[src/rtl/aer_pkg.sv]
// aer_pkg: shared FSM encoding, width helpers and bit-scan functions for the AER encoder
package aer_pkg;
  localparam int max_tile = 64;
  typedef enum logic {IDLE = 1'b0, EMIT = 1'b1} aer_state_t;
  function automatic int sel_width(int n);
    return $clog2(n);
  endfunction
  function automatic int addr_width(int id_w, int n);
    return id_w + $clog2(n);
  endfunction
  function automatic int lowest_set(logic [max_tile-1:0] v);
    int r;
    r = 0;
    for (int i = max_tile - 1; i >= 0; i--)
      if (v[i]) r = i;
    return r;
  endfunction
  function automatic logic is_onehot(logic [max_tile-1:0] v);
    return (v != '0) && ((v & (v - 1'b1)) == '0);
  endfunction
endpackage

[src/rtl/spike_vec_fifo.sv]
// spike_vec_fifo: small registered vector FIFO with occupancy count, sync active-low reset
module spike_vec_fifo #(
  parameter int width = 4,
  parameter int depth = 4
) (
  input  logic                   clk,
  input  logic                   reset,
  input  logic                   push,
  input  logic [width-1:0]       din,
  input  logic                   pop,
  output logic [width-1:0]       dout,
  output logic [$clog2(depth):0] count,
  output logic                   full,
  output logic                   empty
);
  localparam int aw = $clog2(depth);
  logic [width-1:0] mem [depth];
  logic [aw-1:0] wp, rp;
  logic do_push, do_pop;
  assign full    = count == (aw+1)'(depth);
  assign empty   = count == '0;
  assign do_push = push && !full;
  assign do_pop  = pop && !empty;
  assign dout    = mem[rp];
  always_ff @(posedge clk)
    if (do_push) mem[wp] <= din;
  always_ff @(posedge clk) begin
    if (!reset) begin
      wp    <= '0;
      rp    <= '0;
      count <= '0;
    end else begin
      if (do_push) wp <= wp + 1'b1;
      if (do_pop) rp <= rp + 1'b1;
      count <= count + (aw+1)'(do_push) - (aw+1)'(do_pop);
    end
  end
endmodule

[src/rtl/spike_aer_encoder.sv]
// spike_aer_encoder: buffers tile spike vectors and serializes set bits into {tile_id, index} AER words
module spike_aer_encoder
  import aer_pkg::*;
#(
  parameter int size_tile    = 4,
  parameter int size_tile_id = 4,
  parameter int tile_id      = 0,
  parameter int fifo_depth   = 4
) (
  input  logic                                          clk,
  input  logic                                          reset,
  input  logic                                          in_spikeValid,
  input  logic [size_tile-1:0]                          in_spike,
  input  logic                                          out_ready,
  output logic                                          out_valid,
  output logic [addr_width(size_tile_id, size_tile)-1:0] out_addr,
  output logic                                          out_last,
  output logic                                          overflow,
  output logic                                          busy
);
  localparam int size_select = sel_width(size_tile);
  aer_state_t state, state_n;
  logic [size_tile-1:0] w, w_src, dout;
  logic [$clog2(fifo_depth):0] fifo_count;
  logic full, empty, cap, pop, upd;
  assign cap = in_spikeValid && (in_spike != '0);
  spike_vec_fifo #(.width(size_tile), .depth(fifo_depth)) u_fifo (
    .clk(clk), .reset(reset), .push(cap && !full), .din(in_spike), .pop(pop),
    .dout(dout), .count(fifo_count), .full(full), .empty(empty)
  );
  always_comb begin
    pop     = (state == IDLE) && !empty;
    upd     = pop || ((state == EMIT) && out_ready);
    w_src   = pop ? dout : w & ~(size_tile'(1) << out_addr[size_select-1:0]);
    state_n = pop ? EMIT : ((state == EMIT) && out_ready && out_last) ? IDLE : state;
  end
  // out_addr/out_last are recomputed from the value w takes at this edge, so they stay registered
  always_ff @(posedge clk) begin
    if (!reset) begin
      state    <= IDLE;
      w        <= '0;
      out_addr <= '0;
      out_last <= 1'b0;
      overflow <= 1'b0;
    end else begin
      state <= state_n;
      if (upd) begin
        w        <= w_src;
        out_addr <= {size_tile_id'(tile_id), size_select'(lowest_set(max_tile'(w_src)))};
        out_last <= is_onehot(max_tile'(w_src));
      end
      if (cap && full) overflow <= 1'b1;
    end
  end
  assign out_valid = state == EMIT;
  assign busy      = (fifo_count != '0) || (state != IDLE);
endmodule

[config.mk]
export PLATFORM = ihp-sg13g2
export DESIGN_NAME = spike_aer_encoder
export DESIGN_NICKNAME = d
export VERILOG_FILES = /design/src/rtl/aer_pkg.sv /design/src/rtl/spike_vec_fifo.sv /design/src/rtl/spike_aer_encoder.sv
export SDC_FILE = /design/constraint.sdc
export NUM_CORES = 1
export LEC_CHECK = 0
export BUFFER_PORTS_ARGS = -buffer_cell sg13g2_buf_2
export CAP_MARGIN = 30
export CORE_MARGIN = 20
export CORE_UTILIZATION = 45
export DETAILED_ROUTE_END_ITERATION = 10
export GPL_TIMING_DRIVEN = 0
export PLACE_DENSITY = 0.76
export SETUP_SLACK_MARGIN = 0.3
export SLEW_MARGIN = 20
export SYNTH_ARGS = -nofsm -noshare
export SYNTH_HDL_FRONTEND = slang
export SYNTH_SLANG_ARGS = --single-unit
[constraint.sdc]
create_clock -name clk -period 1.55 [get_ports clk]
set_input_delay 0.0775 -clock clk [delete_from_list [all_inputs] [get_ports clk]]
set_output_delay 0.0775 -clock clk [all_outputs]
set_load 0.02 [all_outputs]
Word-level counts from Yosys, hierarchy flattened. Memories as Yosys holds them, arrays and structs flattened. A register that Yosys moved wholly into a read port is not among the register bits. Cells that the tools add are included. W data, S select, Z words.

$add $sub $neg: 5. Equality and inequality tests: 1. Shift-type cells: 1. Mux-type cells: 11. Bitwise gates (word level): 4. Reductions and logical operators: 19.

Operators with widths (count): $and A4 B64 Y64 (1); $logic_not A64 Y1 (1); $mux W2 (6); $logic_and A1 B1 Y1 (9); $reduce_bool A4 Y1 (2); $sub A4 B1 Y5 const B (1); $add A2 B1 Y2 const B (2); $and A4 B4 Y4 (1); $mux W1 (4); $mux W4 (1); $not A4 Y4 (1); $shl A1 B2 Y4 const A (1); $add A3 B1 Y3 (1); $eq A3 B3 Y1 const B (1); $logic_not A3 Y1 (1); $reduce_bool A3 Y1 (1); $sub A3 B1 Y3 (1); $logic_not A1 Y1 (2); $logic_or A1 B1 Y1 (2); $reduce_bool A2 Y1 (1); $not A1 Y1 (1).

Register bits after elaboration: 16. Memory bits (writable): 16. Input bits: 8. Output and inout port bits: 10. Logic and storage cells: 50. Memories kept: 1.

Memories: u_fifo.mem (depth 4, width 4, read ports 1, clocked after memory_dff 1, wr ports 1, RTL line spike_vec_fifo.sv:17) `logic [width-1:0] mem [depth];`.

Longest topological paths before layout. Gate-level depths: netlist of run 1.

Depth after elaboration: 8. Gate-level depth with buffers: 7.

Hierarchy. From an unflattened synthesis of run 1, not the netlist that was laid out.

Cells, all modules: 170. Area total of the unflattened synthesis: 3222.4 um2.

By module, submodules not included: spike_vec_fifo (instances 1, cells an instance 94, area an instance 2161.0 um2, sequential area each 1224.7 um2); spike_aer_encoder (instances 1, cells an instance 76, area an instance 1061.4 um2, sequential area each 440.9 um2).

Worst setup path after synthesis of run 1. No wires, ideal clock.

Path kind: reg-to-reg. Start: register u_fifo.count[1]. End: register out_last. Library setup time: 0.130 ns. Arrival: 0.990 ns. Data required time: 1.420 ns. Setup slack: 0.430 ns. Cell stages (with the launch flop): 7. Path buffers: 0. Path through: dfrbpq_1 > or3_1 > nor2b_2 > o21ai_1 > xor2_1 > a221oi_1 > nor3_1.

Longest elaborated chain between the ends: 8. Elaborated cells on any way between the ends: 10.

Ends and longest elaborated chain: from (decl) (RTL line spike_vec_fifo.sv:12) `output logic [$clog2(depth):0] count,`; from (signal assigned) (RTL line spike_vec_fifo.sv:35) `count <= count + (aw+1)'(do_push) - (aw+1)'(do_pop);`; $logic_not A3 Y1 (*) (RTL line spike_vec_fifo.sv:21) `assign empty = count == '0;`; $logic_not A1 Y1 (*) (RTL line spike_aer_encoder.sv:32) `pop = (state == IDLE) && !empty;`; $logic_and A1 B1 Y1 (*) (RTL line spike_aer_encoder.sv:32); $mux W4 (RTL line spike_aer_encoder.sv:34) `w_src = pop ? dout : w & ~(size_tile'(1) << out_addr[size_select-1:0]);`; $sub A4 B1 Y5 (RTL line aer_pkg.sv:19) `return (v != '0) && ((v & (v - 1'b1)) == '0);`; $and A4 B64 Y64 (RTL line aer_pkg.sv:19); $logic_not A64 Y1 (RTL line aer_pkg.sv:19); $logic_and A1 B1 Y1 (RTL line aer_pkg.sv:19); to (signal assigned) (RTL line spike_aer_encoder.sv:50) `out_last <= is_onehot(max_tile'(w_src));`; to (decl) (RTL line spike_aer_encoder.sv:17) `output logic out_last,`.

Every way passes the cells marked *; elsewhere a longest branch is shown, timed or not. A chain may end at the register's enable or synchronous reset.

Worst setup path after layout of run 1. Same ends and word-level chain as after synthesis.

==> results of run 1 <==
flip-flops by register name, summed over array words and instances (netlist names), named ones only:
register      flops
u_fifo.mem       16
out_last          1
u_fifo.rp         2
out_addr          2
w                 4
u_fifo.wp         2
out_valid         1
overflow          1
u_fifo.count      3
critical path, stage by stage (launching register included):
cell,delay (ns)
sg13g2_dfrbpq_2,0.22
sg13g2_or3_1,0.20
sg13g2_nor2b_2,0.12
sg13g2_o21ai_1,0.21
sg13g2_xor2_1,0.16
sg13g2_a221oi_1,0.08
sg13g2_nor3_1,0.11
cell families (layout without fill, tap and decap cells):
group,after synthesis,count (layout),share of synthesized area [%]
AOI/OAI and AO/OA,28,28,8.57
DFF,34,34,51.8
muxes,23,23,15.5
buffers and inverters,17,56,4.00
and+or+nand+nor,64,64,17.5
other,2,38,0.451
xor gates and xnor gates,5,5,2.26
metrics by stage:
step           instance area (um2)  total power (uW)  util, %  hold slack [ns]
5_1_grt                       3860              2430     57.8           0.0147
6_report                      3860              2340     57.8           0.0347
2_1_floorplan                 3480              1790        -            0.168
3_3_place_gp                  3600              1870     53.9            0.263
3_5_place_dp                  3630              1890     54.5            0.264
4_1_cts                       3820              2340     57.2           0.0264
layer usage:
metal,up-vias,wire (um),GRT usage (%)
Metal5,-,3,0
Metal4,2,66,0
Metal3,22,2180,7.42
Metal2,554,2860,12.4
Metal1,741,-,-
path summary, 6_finish.rpt:
check                        startpoint                      to  slack [ns]  depth (start not counted)
max reg2reg  u_fifo.count[1]$_SDFF_PN0_   out_last$_SDFFE_PN0P_        0.31                          6
min reg2reg       overflow$_SDFFE_PN0P_   overflow$_SDFFE_PN0P_        0.28                          2
max          u_fifo.count[1]$_SDFF_PN0_   out_last$_SDFFE_PN0P_        0.31                          6
min                               reset  out_valid$_SDFFE_PN0P_        0.03                          2
power by group through the flow:
stage	Sequential (uW)	Clock [uW]	Combinational, uW
2_1_floorplan	1490	0	302
3_3_place_gp	1500	0	370
3_5_place_dp	1510	0	385
4_1_cts	1500	451	394
5_1_grt	1510	483	442
6_report	1500	439	402
placed cells by master (no fill, tap or decap), types with 2 or more instances in the layout:
cell type,netlist,routed
sg13g2_nor2b_1,4,4
sg13g2_xor2_1,3,3
sg13g2_nand2_1,12,12
sg13g2_dfrbpq_1,34,30
sg13g2_o21ai_1,8,8
sg13g2_a221oi_1,2,2
sg13g2_nand3_1,4,4
sg13g2_xnor2_1,2,2
sg13g2_tielo,1,4
sg13g2_or2_1,2,2
sg13g2_a22oi_1,2,2
sg13g2_buf_1,8,18
sg13g2_a21oi_1,14,14
sg13g2_dfrbpq_2,0,4
sg13g2_buf_4,0,10
sg13g2_buf_2,1,14
sg13g2_mux4_1,4,4
sg13g2_tiehi,1,34
sg13g2_a21o_1,2,2
sg13g2_or3_1,2,2
sg13g2_nor3_1,5,5
sg13g2_nand4_1,3,3
sg13g2_nand3b_1,4,4
sg13g2_and2_1,2,2
sg13g2_nor2_1,18,18
sg13g2_inv_1,7,13
sg13g2_nand2b_1,5,5
sg13g2_mux2_1,19,18
cell type report:
type / count / area, um2 / area share, %
Buffer: 10 / 90.7 / 2.35
Tie cell: 38 / 276 / 7.15
Sequential cell: 34 / 1670 / 43.4
Timing Repair Buffer: 24 / 205 / 5.32
Clock inverter: 6 / 32.7 / 0.847
Inverter: 7 / 38.1 / 0.988
Clock buffer: 9 / 131 / 3.39
Multi-Input combinational cell: 120 / 1410 / 36.6
timing repair:
item                                    4_1_cts  5_1_grt
setup buffers                                 2        4
pin swaps                                     1        3
resized for setup                             3        4
endpoints found under the setup margin        3        7
==> impl_metrics.prom, run 1 <==
# TYPE chip_impl_metric gauge
chip_impl_metric{name="max_cap_violations",unit=""} 0
chip_impl_metric{name="grt_overflow",unit=""} 0
chip_impl_metric{name="detail_route.first_pass.iterations",unit=""} 4
chip_impl_metric{name="initial_util",unit="%"} 48.2
chip_impl_metric{name="tritoncts.num_buffers",unit=""} 9
chip_impl_metric{name="antenna_violation_net_count_after_detailed_routing",unit=""} 0
chip_impl_metric{name="synth.distinct_cells",unit=""} 30
chip_impl_metric{name="drt-total-wl",unit="um"} 5110
chip_impl_metric{name="pwr-share-clk",unit="%"} 18.8
chip_impl_metric{name="place.gp.congestion",unit=""} 0.489
chip_impl_metric{name="antenna-diode-count",unit=""} 0
chip_impl_metric{name="detail_route.vias_per_cell",unit=""} 5.32
chip_impl_metric{name="fanout_violations",unit=""} 0
chip_impl_metric{name="core.rowCount",unit=""} 21
chip_impl_metric{name="ys_seq_area_share",unit="%"} 51.8
chip_impl_metric{name="grt.total_usage",unit="%"} 4.81
chip_impl_metric{name="drc_errors",unit=""} 0
chip_impl_info{name="library_cell_occupying_the_most_area_in_the_post_synthesis_netlist",value="sg13g2_dfrbpq_1"} 1
chip_impl_metric{name="power_switching",unit="uW"} 474
chip_impl_metric{name="timing.fmax",unit="MHz"} 804
chip_impl_metric{name="drt-initial-drc-count",unit=""} 99
chip_impl_metric{name="cp_data_arrival_time",unit="ns"} 1.33
chip_impl_metric{name="core-area",unit="um2"} 6670
chip_impl_metric{name="placed_cells",unit=""} 227
chip_impl_metric{name="clock_sink_total",unit=""} 34
chip_impl_info{name="synth_top_flop_cell",value="sg13g2_dfrbpq_1"} 1
chip_impl_metric{name="report.final.hold_viol_count",unit=""} 0
chip_impl_metric{name="hold_buffers",unit=""} 0
chip_impl_metric{name="leakage",unit="uW"} 0.195
chip_impl_metric{name="hpwl",unit="um"} 3720
chip_impl_metric{name="slew-limit-headroom",unit="%"} 86.3
chip_impl_info{name="rsz0062_at_grt",value="true"} 1
chip_impl_metric{name="totalNegativeSetupSlack",unit="ns"} 0
chip_impl_info{name="status",value="complete, no violations"} 1
chip_impl_metric{name="register_share_of_total_power",unit="%"} 64.0
chip_impl_metric{name="power.internal",unit="uW"} 1860
chip_impl_info{name="post-synth-top-count-cell",value="sg13g2_dfrbpq_1"} 1
chip_impl_metric{name="grt_first_pass_wirelength",unit="um"} 8210
chip_impl_metric{name="mappedNetlistArea",unit="um2"} 3220
chip_impl_metric{name="share_of_final_layout_standard_cells_stronger_than_drive_strength_1",unit="%"} 12.5
chip_impl_metric{name="post_place_worst_slack",unit="ns"} 0.270
chip_impl_metric{name="power_frac_comb",unit="%"} 17.2
chip_impl_metric{name="swShare",unit="%"} 20.3
chip_impl_info{name="cp-start-kind",value="flop"} 1
chip_impl_metric{name="synth_top_cell_area_share",unit="%"} 51.8
chip_impl_info{name="synth.area.top_cells",value="sg13g2_dfrbpq_1, sg13g2_mux2_1, sg13g2_mux4_1"} 1
chip_impl_info{name="cts_root_buf",value="sg13g2_buf_4"} 1
chip_impl_metric{name="ir_worst_vdd",unit="V"} 0.00354
chip_impl_metric{name="fp.dieH",unit="um"} 125
chip_impl_metric{name="die-width",unit="um"} 125
chip_impl_metric{name="final-instance-count-excl-fill",unit=""} 248
chip_impl_metric{name="grt_start_max_net_pins",unit=""} 9
chip_impl_metric{name="syn-instance-count",unit=""} 173
chip_impl_metric{name="first_global_vias",unit=""} 1376
chip_impl_metric{name="power_density",unit="nW/um2"} 606
chip_impl_metric{name="fill_cells",unit=""} 362
chip_impl_metric{name="timing.clock.skew",unit="ns"} 0.00469
chip_impl_info{name="worst_setup_path_category",value="reg2reg"} 1
chip_impl_metric{name="report.final.setup_viol",unit=""} 0
chip_impl_metric{name="initial_antenna_violation_count",unit=""} 0
chip_impl_metric{name="place.port_buffers",unit=""} 13
chip_impl_metric{name="synth-seq-cells",unit=""} 34
chip_impl_metric{name="mean_instance_size_in_the_synthesized_netlist",unit="um2"} 18.6
chip_impl_metric{name="fin_crit",unit="ns"} 1.24
chip_impl_info{name="clock_tree_from_tritoncts",value="built"} 1
chip_impl_metric{name="ios",unit=""} 18
chip_impl_metric{name="final-max-slew-violation-count",unit=""} 0
chip_impl_metric{name="area_enclosed_by_the_die_boundary",unit="um2"} 15500
chip_impl_info{name="hold_class",value="in2reg"} 1
chip_impl_metric{name="min_period_over_period",unit="%"} 80.3
chip_impl_metric{name="htree_num_levels",unit=""} 3
chip_impl_metric{name="synth-warning-count",unit=""} 1
chip_impl_metric{name="tap-cell-count",unit=""} 0
chip_impl_info{name="yosys-top-cells-count",value="sg13g2_dfrbpq_1, sg13g2_mux2_1, sg13g2_nor2_1, sg13g2_a21oi_1, sg13g2_nand2_1"} 1
chip_impl_metric{name="clk_latency",unit="ns"} 0.22
chip_impl_metric{name="layout_setup_ws",unit="ns"} 0.306
chip_impl_metric{name="cp_max_fo",unit=""} 8
chip_impl_info{name="crit_path_end_kind",value="flop"} 1
chip_impl_metric{name="timing.critical_path.required",unit="ns"} 1.64
chip_impl_metric{name="clk_path_buf_depth",unit=""} 2
chip_impl_metric{name="post_drt_wl_per_cell",unit="um"} 20.6
chip_impl_metric{name="final_net_count",unit=""} 252
chip_impl_metric{name="tightestPinTransition",unit="ns"} 0.344
chip_impl_metric{name="clk_pin_slew",unit="ns"} 0.04
chip_impl_metric{name="syn_to_final_growth",unit="%"} 19.9
chip_impl_metric{name="detailroute.via_count",unit=""} 1319
Power figures use the tool's default switching activity.
==> run 2: changes to the inputs <==
clock period = 1.2 ns   (was 1.55 ns; I/O delays follow)
==> run 2 against run 1 <==
  * Setup slack got worse by 0.31 ns
  * Final area increased by 11%
  * Count of clock-buffer cells in the layout up 1
  * Critical path type unchanged
  * Critical endpoint unchanged
==> impl_metrics.prom, run 2 (synthesized netlist as in run 1, its figures left out) <==
# TYPE chip_impl_metric gauge
chip_impl_info{name="status",value="complete, no violations"} 1
chip_impl_metric{name="fill_cells",unit=""} 341
chip_impl_metric{name="grt.total_usage",unit="%"} 5.26
chip_impl_metric{name="fp.dieH",unit="um"} 125
chip_impl_metric{name="final_net_count",unit=""} 284
chip_impl_metric{name="largest_register_ff_count",unit=""} 16
chip_impl_metric{name="min_period_over_period",unit="%"} 100
chip_impl_metric{name="clock_sink_total",unit=""} 34
chip_impl_metric{name="report.final.setup_viol",unit=""} 0
chip_impl_info{name="crit-reg2reg-capture",value="out_last$_SDFFE_PN0P_"} 1
chip_impl_metric{name="grt_overflow",unit=""} 0
chip_impl_metric{name="core.rowCount",unit=""} 21
chip_impl_metric{name="final-max-slew-violation-count",unit=""} 0
chip_impl_metric{name="reg2reg_setup_slack",unit="ns"} 0.0001
chip_impl_metric{name="area_enclosed_by_the_die_boundary",unit="um2"} 15500
chip_impl_metric{name="placed_cells",unit=""} 227
chip_impl_metric{name="timing.fmax",unit="MHz"} 833
chip_impl_metric{name="fin_crit",unit="ns"} 1.20
chip_impl_metric{name="clk_path_buf_depth",unit=""} 2
chip_impl_metric{name="leakage",unit="uW"} 0.172
chip_impl_metric{name="drt-initial-drc-count",unit=""} 89
chip_impl_metric{name="ios",unit=""} 18
chip_impl_info{name="cp-start-kind",value="flop"} 1
chip_impl_metric{name="drc_errors",unit=""} 0
chip_impl_metric{name="tritoncts.num_buffers",unit=""} 9
chip_impl_info{name="final_cell_mix",value="sg13g2_buf_1, sg13g2_tiehi, sg13g2_dfrbpq_1"} 1
chip_impl_metric{name="report.final.hold_viol_count",unit=""} 0
chip_impl_metric{name="htree_num_levels",unit=""} 3
chip_impl_info{name="crit_path_end_kind",value="flop"} 1
chip_impl_metric{name="detail_route.vias_per_cell",unit=""} 5.30
chip_impl_metric{name="place.port_buffers",unit=""} 13
chip_impl_metric{name="timing.clock.skew",unit="ns"} 0.00421
chip_impl_metric{name="fanout_violations",unit=""} 0
chip_impl_metric{name="initial_util",unit="%"} 48.2
chip_impl_metric{name="cp_data_arrival_time",unit="ns"} 1.28
chip_impl_metric{name="initial_antenna_violation_count",unit=""} 0
chip_impl_info{name="worst_setup_path_category",value="reg2reg"} 1
chip_impl_metric{name="grt_start_max_net_pins",unit=""} 9
chip_impl_metric{name="hold-worst-slack",unit="ns"} 0.0500
chip_impl_metric{name="antenna_violation_net_count_after_detailed_routing",unit=""} 0
chip_impl_metric{name="power_density",unit="nW/um2"} 736
chip_impl_metric{name="post_place_worst_slack",unit="ns"} -0.0550
chip_impl_metric{name="ir_worst_vdd",unit="V"} 0.00576
chip_impl_metric{name="power",unit="uW"} 3150
chip_impl_metric{name="share_of_final_layout_standard_cells_stronger_than_drive_strength_1",unit="%"} 22.8
chip_impl_info{name="cts_root_buf",value="sg13g2_buf_4"} 1
chip_impl_metric{name="core-area",unit="um2"} 6670
chip_impl_info{name="crit_path_end",value="out_last$_SDFFE_PN0P_"} 1
chip_impl_metric{name="final-instance-count-excl-fill",unit=""} 281
chip_impl_metric{name="layout_setup_ws",unit="ns"} 0.000145
chip_impl_info{name="hold_class",value="in2reg"} 1
chip_impl_metric{name="tightestPinTransition",unit="ns"} 0.210
chip_impl_metric{name="first_global_vias",unit=""} 1457
chip_impl_metric{name="die-width",unit="um"} 125
chip_impl_metric{name="tap-cell-count",unit=""} 0
chip_impl_info{name="largest_registers_ranked_by_flip_flop_count",value="u_fifo.mem x16, w x4, u_fifo.count x3"} 1
chip_impl_metric{name="post_drt_wl_per_cell",unit="um"} 20.3
chip_impl_metric{name="cp_max_fo",unit=""} 4
chip_impl_metric{name="grt_first_pass_wirelength",unit="um"} 8900
chip_impl_metric{name="place.gp.congestion",unit=""} 0.490
chip_impl_info{name="clock_tree_from_tritoncts",value="built"} 1
chip_impl_metric{name="timing.critical_path.required",unit="ns"} 1.28
chip_impl_metric{name="max_cap_violations",unit=""} 0
chip_impl_metric{name="slew-limit-headroom",unit="%"} 91.6
chip_impl_metric{name="clk_latency",unit="ns"} 0.22
chip_impl_metric{name="clk_pin_slew",unit="ns"} 0.04
chip_impl_info{name="rsz0062_at_grt",value="true"} 1
chip_impl_metric{name="syn_to_final_growth",unit="%"} 33.1
chip_impl_metric{name="hpwl",unit="um"} 3830
chip_impl_metric{name="detailroute.via_count",unit=""} 1488
chip_impl_info{name="registers.top_by_ff_count",value="u_fifo.mem"} 1
chip_impl_metric{name="drt-total-wl",unit="um"} 5700
chip_impl_metric{name="worstRegToRegCells",unit=""} 7
chip_impl_metric{name="detail_route.first_pass.iterations",unit=""} 4
chip_impl_metric{name="antenna-diode-count",unit=""} 0
## run 2: cell count changes in the layout (fill, tap and decap cells not counted), moves of 4 or more
cell | before | now
sg13g2_nor2_2 | 0 | 4
sg13g2_buf_8 | 1 | 5
sg13g2_nand2_2 | 0 | 4
sg13g2_buf_1 | 18 | 34
sg13g2_nand2_1 | 12 | 8
sg13g2_nor2_1 | 18 | 14
sg13g2_buf_2 | 14 | 23
## run 2: final cells by class
class	instances	area (um2)	area share, %
Buffer	10	109	2.54
Clock buffer	10	138	3.22
Clock inverter	6	32.7	0.763
Inverter	7	41.7	0.975
Multi-Input combinational cell	120	1480	34.5
Sequential cell	34	1670	39.1
Tie cell	38	276	6.44
Timing Repair Buffer	56	532	12.4
## run 2: worst max-delay path, stage by stage, from the launching register on
cell	delay [ns]
sg13g2_dfrbpq_1	0.19
sg13g2_buf_8	0.09
sg13g2_mux4_1	0.21
sg13g2_nand3b_1	0.11
sg13g2_o21ai_1	0.12
sg13g2_xor2_1	0.17
sg13g2_a221oi_1	0.09
sg13g2_nor3_1	0.10
## run 2: routing by layer
metal / up-vias / track usage [%] / wire length, um
Metal1: 808 / - / -
Metal2: 645 / 13.7 / 3200
Metal3: 33 / 8.01 / 2330
Metal4: 2 / 0 / 161
Metal5: - / 0 / 4
## run 2: power by group
group,internal [uW],switching (uW)
clock,299,275
sequential,1830,94.0
combinational,368,281
total,2500,650
## run 2: stage by stage
stage / util [%] / cell area, um2 / setup TNS [ns]
after floorplan: - / 3490 / 0
after global placement: 54.1 / 3610 / 0
after global routing: 64.2 / 4280 / -0.183
after detailed placement: 54.6 / 3640 / -0.236
after CTS: 62.1 / 4140 / 0
final: 64.2 / 4280 / 0
## run 2: what timing repair did
| action | 4_1_cts | 5_1_grt |
|---|---|---|
| cloned | 0 | 0 |
| setup buffers | 27 | 10 |
| hold buffers | 1 | 0 |
| gates resized for setup | 26 | 13 |
| pin swaps | 14 | 14 |
| endpoints found under the setup margin | 31 | 34 |
| hold endpoints to repair | 1 | 0 |
## run 2: how the worst min path moves through the flow
stage / start / endpoint / slack [ns] / depth (start not counted)
2_1_floorplan: reset / out_valid$_SDFFE_PN0P_ / 0.15 / 1
3_3_place_gp: reset / out_valid$_SDFFE_PN0P_ / 0.24 / 2
3_5_place_dp: reset / out_valid$_SDFFE_PN0P_ / 0.24 / 2
4_1_cts: reset / u_fifo.count[0]$_SDFF_PN0_ / 0.03 / 3
5_1_grt: reset / u_fifo.count[0]$_SDFF_PN0_ / 0.03 / 3
6_report: reset / u_fifo.count[0]$_SDFF_PN0_ / 0.05 / 3
==> run 3: changes to the inputs <==
clock period = 1.4 ns   (was 1.2 ns; I/O delays follow)
==> run 3 against run 2 <==
  * Fmax grew 0.56%
  * Highest routed layer is now Metal4
  * Die area is the same
  * Hold slack lost 0.022 ns
==> impl_metrics.prom, run 3 (synthesized netlist as in run 1, its figures left out) <==
# TYPE chip_impl_metric gauge
chip_impl_metric{name="die-width",unit="um"} 125
chip_impl_metric{name="timing.critical_path.required",unit="ns"} 1.49
chip_impl_metric{name="grt_overflow",unit=""} 0
chip_impl_metric{name="first_global_vias",unit=""} 1440
chip_impl_metric{name="report.final.hold_viol_count",unit=""} 0
chip_impl_info{name="cts_root_buf",value="sg13g2_buf_4"} 1
chip_impl_metric{name="report.final.setup_viol",unit=""} 0
chip_impl_metric{name="area_enclosed_by_the_die_boundary",unit="um2"} 15500
chip_impl_metric{name="placement.cell_area",unit="um2"} 3640
chip_impl_metric{name="timing.clock.skew",unit="ns"} 0.00616
chip_impl_metric{name="ios",unit=""} 18
chip_impl_info{name="cp-start-kind",value="flop"} 1
chip_impl_metric{name="timing.fmax",unit="MHz"} 838
chip_impl_info{name="rsz0062_at_grt",value="true"} 1
chip_impl_metric{name="clock_sink_total",unit=""} 34
chip_impl_metric{name="postLayoutCellArea",unit="um2"} 4110
chip_impl_info{name="crit-reg2reg-capture",value="out_addr[0]$_SDFFE_PN0P_"} 1
chip_impl_metric{name="leakage",unit="uW"} 0.180
chip_impl_metric{name="grt_first_pass_wirelength",unit="um"} 8900
chip_impl_metric{name="share_of_final_layout_standard_cells_stronger_than_drive_strength_1",unit="%"} 18.6
chip_impl_metric{name="place.gp.congestion",unit=""} 0.489
chip_impl_info{name="status",value="complete, no violations"} 1
chip_impl_metric{name="htree_num_levels",unit=""} 3
chip_impl_metric{name="drt-total-wl",unit="um"} 5770
chip_impl_metric{name="syn_to_final_growth",unit="%"} 27.6
chip_impl_metric{name="antenna-diode-count",unit=""} 0
chip_impl_metric{name="detail_route.first_pass.iterations",unit=""} 4
chip_impl_info{name="mostFrequentLayoutCell",value="sg13g2_tiehi"} 1
chip_impl_metric{name="largest_register_ff_count",unit=""} 16
chip_impl_metric{name="power",unit="uW"} 2680
chip_impl_metric{name="antenna_violation_net_count_after_detailed_routing",unit=""} 0
chip_impl_metric{name="tritoncts.num_buffers",unit=""} 9
chip_impl_info{name="crit_path_end_kind",value="flop"} 1
chip_impl_info{name="timing.hold.worst_endpoint",value="out_valid$_SDFFE_PN0P_"} 1
chip_impl_metric{name="cp_max_fo",unit=""} 4
chip_impl_metric{name="core-area",unit="um2"} 6670
chip_impl_metric{name="tightestPinTransition",unit="ns"} 0.182
chip_impl_metric{name="drt-initial-drc-count",unit=""} 66
chip_impl_metric{name="initial_antenna_violation_count",unit=""} 0
chip_impl_metric{name="detail_route.vias_per_cell",unit=""} 5.33
chip_impl_metric{name="tap-cell-count",unit=""} 0
chip_impl_metric{name="power_density",unit="nW/um2"} 652
chip_impl_metric{name="final-max-slew-violation-count",unit=""} 0
chip_impl_info{name="clock_tree_from_tritoncts",value="built"} 1
chip_impl_info{name="worst_setup_path_category",value="reg2reg"} 1
chip_impl_metric{name="worstRegToRegCells",unit=""} 9
chip_impl_metric{name="final_net_count",unit=""} 272
chip_impl_metric{name="fp.dieH",unit="um"} 125
chip_impl_metric{name="hpwl",unit="um"} 3720
chip_impl_metric{name="grt.total_usage",unit="%"} 5.33
chip_impl_metric{name="holdPathStages",unit=""} 2
chip_impl_metric{name="reg2reg_setup_slack",unit="ns"} 0.21
chip_impl_metric{name="hold_buffers",unit=""} 0
chip_impl_metric{name="detailroute.via_count",unit=""} 1433
chip_impl_metric{name="clk_pin_slew",unit="ns"} 0.04
chip_impl_metric{name="clk_path_buf_depth",unit=""} 2
chip_impl_metric{name="core.rowCount",unit=""} 21
chip_impl_info{name="hold_start",value="reset"} 1
chip_impl_info{name="hold_class",value="in2reg"} 1
chip_impl_metric{name="clk_latency",unit="ns"} 0.23
chip_impl_metric{name="hold-worst-slack",unit="ns"} 0.0275
chip_impl_metric{name="cp_data_arrival_time",unit="ns"} 1.28
chip_impl_metric{name="fanout_violations",unit=""} 0
chip_impl_info{name="final_cell_mix",value="sg13g2_tiehi, sg13g2_buf_1, sg13g2_dfrbpq_1"} 1
chip_impl_metric{name="ir_worst_vdd",unit="V"} 0.00690
chip_impl_metric{name="initial_util",unit="%"} 48.2
chip_impl_metric{name="drc_errors",unit=""} 0
chip_impl_metric{name="fin_crit",unit="ns"} 1.19
chip_impl_info{name="largest_registers_ranked_by_flip_flop_count",value="u_fifo.mem x16, w x4, u_fifo.count x3"} 1
chip_impl_metric{name="place.port_buffers",unit=""} 13
chip_impl_metric{name="max_cap_violations",unit=""} 0
chip_impl_metric{name="slew-limit-headroom",unit="%"} 92.7
chip_impl_metric{name="post_drt_wl_per_cell",unit="um"} 21.5
chip_impl_info{name="registers.top_by_ff_count",value="u_fifo.mem"} 1
chip_impl_metric{name="totalNegativeSetupSlack",unit="ns"} 0
chip_impl_metric{name="min_period_over_period",unit="%"} 85.2
chip_impl_metric{name="grt_start_max_net_pins",unit=""} 9
run 3: cell count changes in the layout (fill, tap and decap cells not counted), sizes merged:
cell,change
buf,-11
dlygate4sd3,-1
run 3: how the worst max path moves through the flow:
stage,startpoint,to,slack (ns),cells past startpoint
after detailed placement,in_spike[2],u_fifo.mem[2][2]$_DFFE_PP_,0.13,9
after floorplan,u_fifo.count[0]$_SDFF_PN0_,out_last$_SDFFE_PN0P_,0.31,6
after CTS,flop,out_last$_SDFFE_PN0P_,0.23,8
final,flop,out_addr[0]$_SDFFE_PN0P_,0.21,9
after global routing,flop,out_addr[0]$_SDFFE_PN0P_,0.15,9
after global placement,u_fifo.count[0]$_SDFF_PN0_,out_last$_SDFFE_PN0P_,0.20,6
run 3: per-stage QoR:
step           std cells  setup slack (ns)  utilization, %
5_1_grt              269             0.147            61.6
3_5_place_dp         227             0.127            54.6
2_1_floorplan        209             0.315               -
4_1_cts              258             0.225            59.3
6_report             269             0.207            61.6
3_3_place_gp         222             0.200            54.0
run 3: what timing repair did:
| item | CTS | global route |
|---|---|---|
| gates resized for setup | 8 | 17 |
| setup buffers | 15 | 11 |
| pin swaps | 7 | 8 |
| endpoints found under the setup margin | 9 | 27 |
run 3: critical path, cell delays in order, from the launching register on:
cell,delay (ns)
sg13g2_dfrbpq_2,0.19
sg13g2_buf_8,0.08
sg13g2_mux4_1,0.23
sg13g2_nand3b_1,0.05
sg13g2_o21ai_1,0.10
sg13g2_buf_1,0.10
sg13g2_buf_2,0.07
sg13g2_a21oi_2,0.05
sg13g2_nand3_1,0.09
sg13g2_a21oi_1,0.09
run 3: per-layer routing:
layer / vias up / track usage (%) / wire, um
Metal3: 28 / 7.90 / 2240
Metal2: 626 / 14.2 / 3370
Metal1: 779 / - / -
Metal5: - / 0 / 0
Metal4: 0 / 0 / 158
run 3: cell type report:
cell class / count / area (um2)
buffer: 10 / 94.3
clock buffer: 10 / 138
clock inverter: 6 / 32.7
fill: 354 / 2560
inverter: 7 / 38.1
multi-input combinational: 120 / 1460
sequential: 34 / 1670
tie: 38 / 276
timing repair buffer: 44 / 388
run 3: power by group:
| part | internal (uW) | total [uW] | switching [uW] |
|---|---|---|---|
| registers | 1570 | 1650 | 81.3 |
| clock network | 256 | 497 | 241 |
| logic | 289 | 527 | 238 |
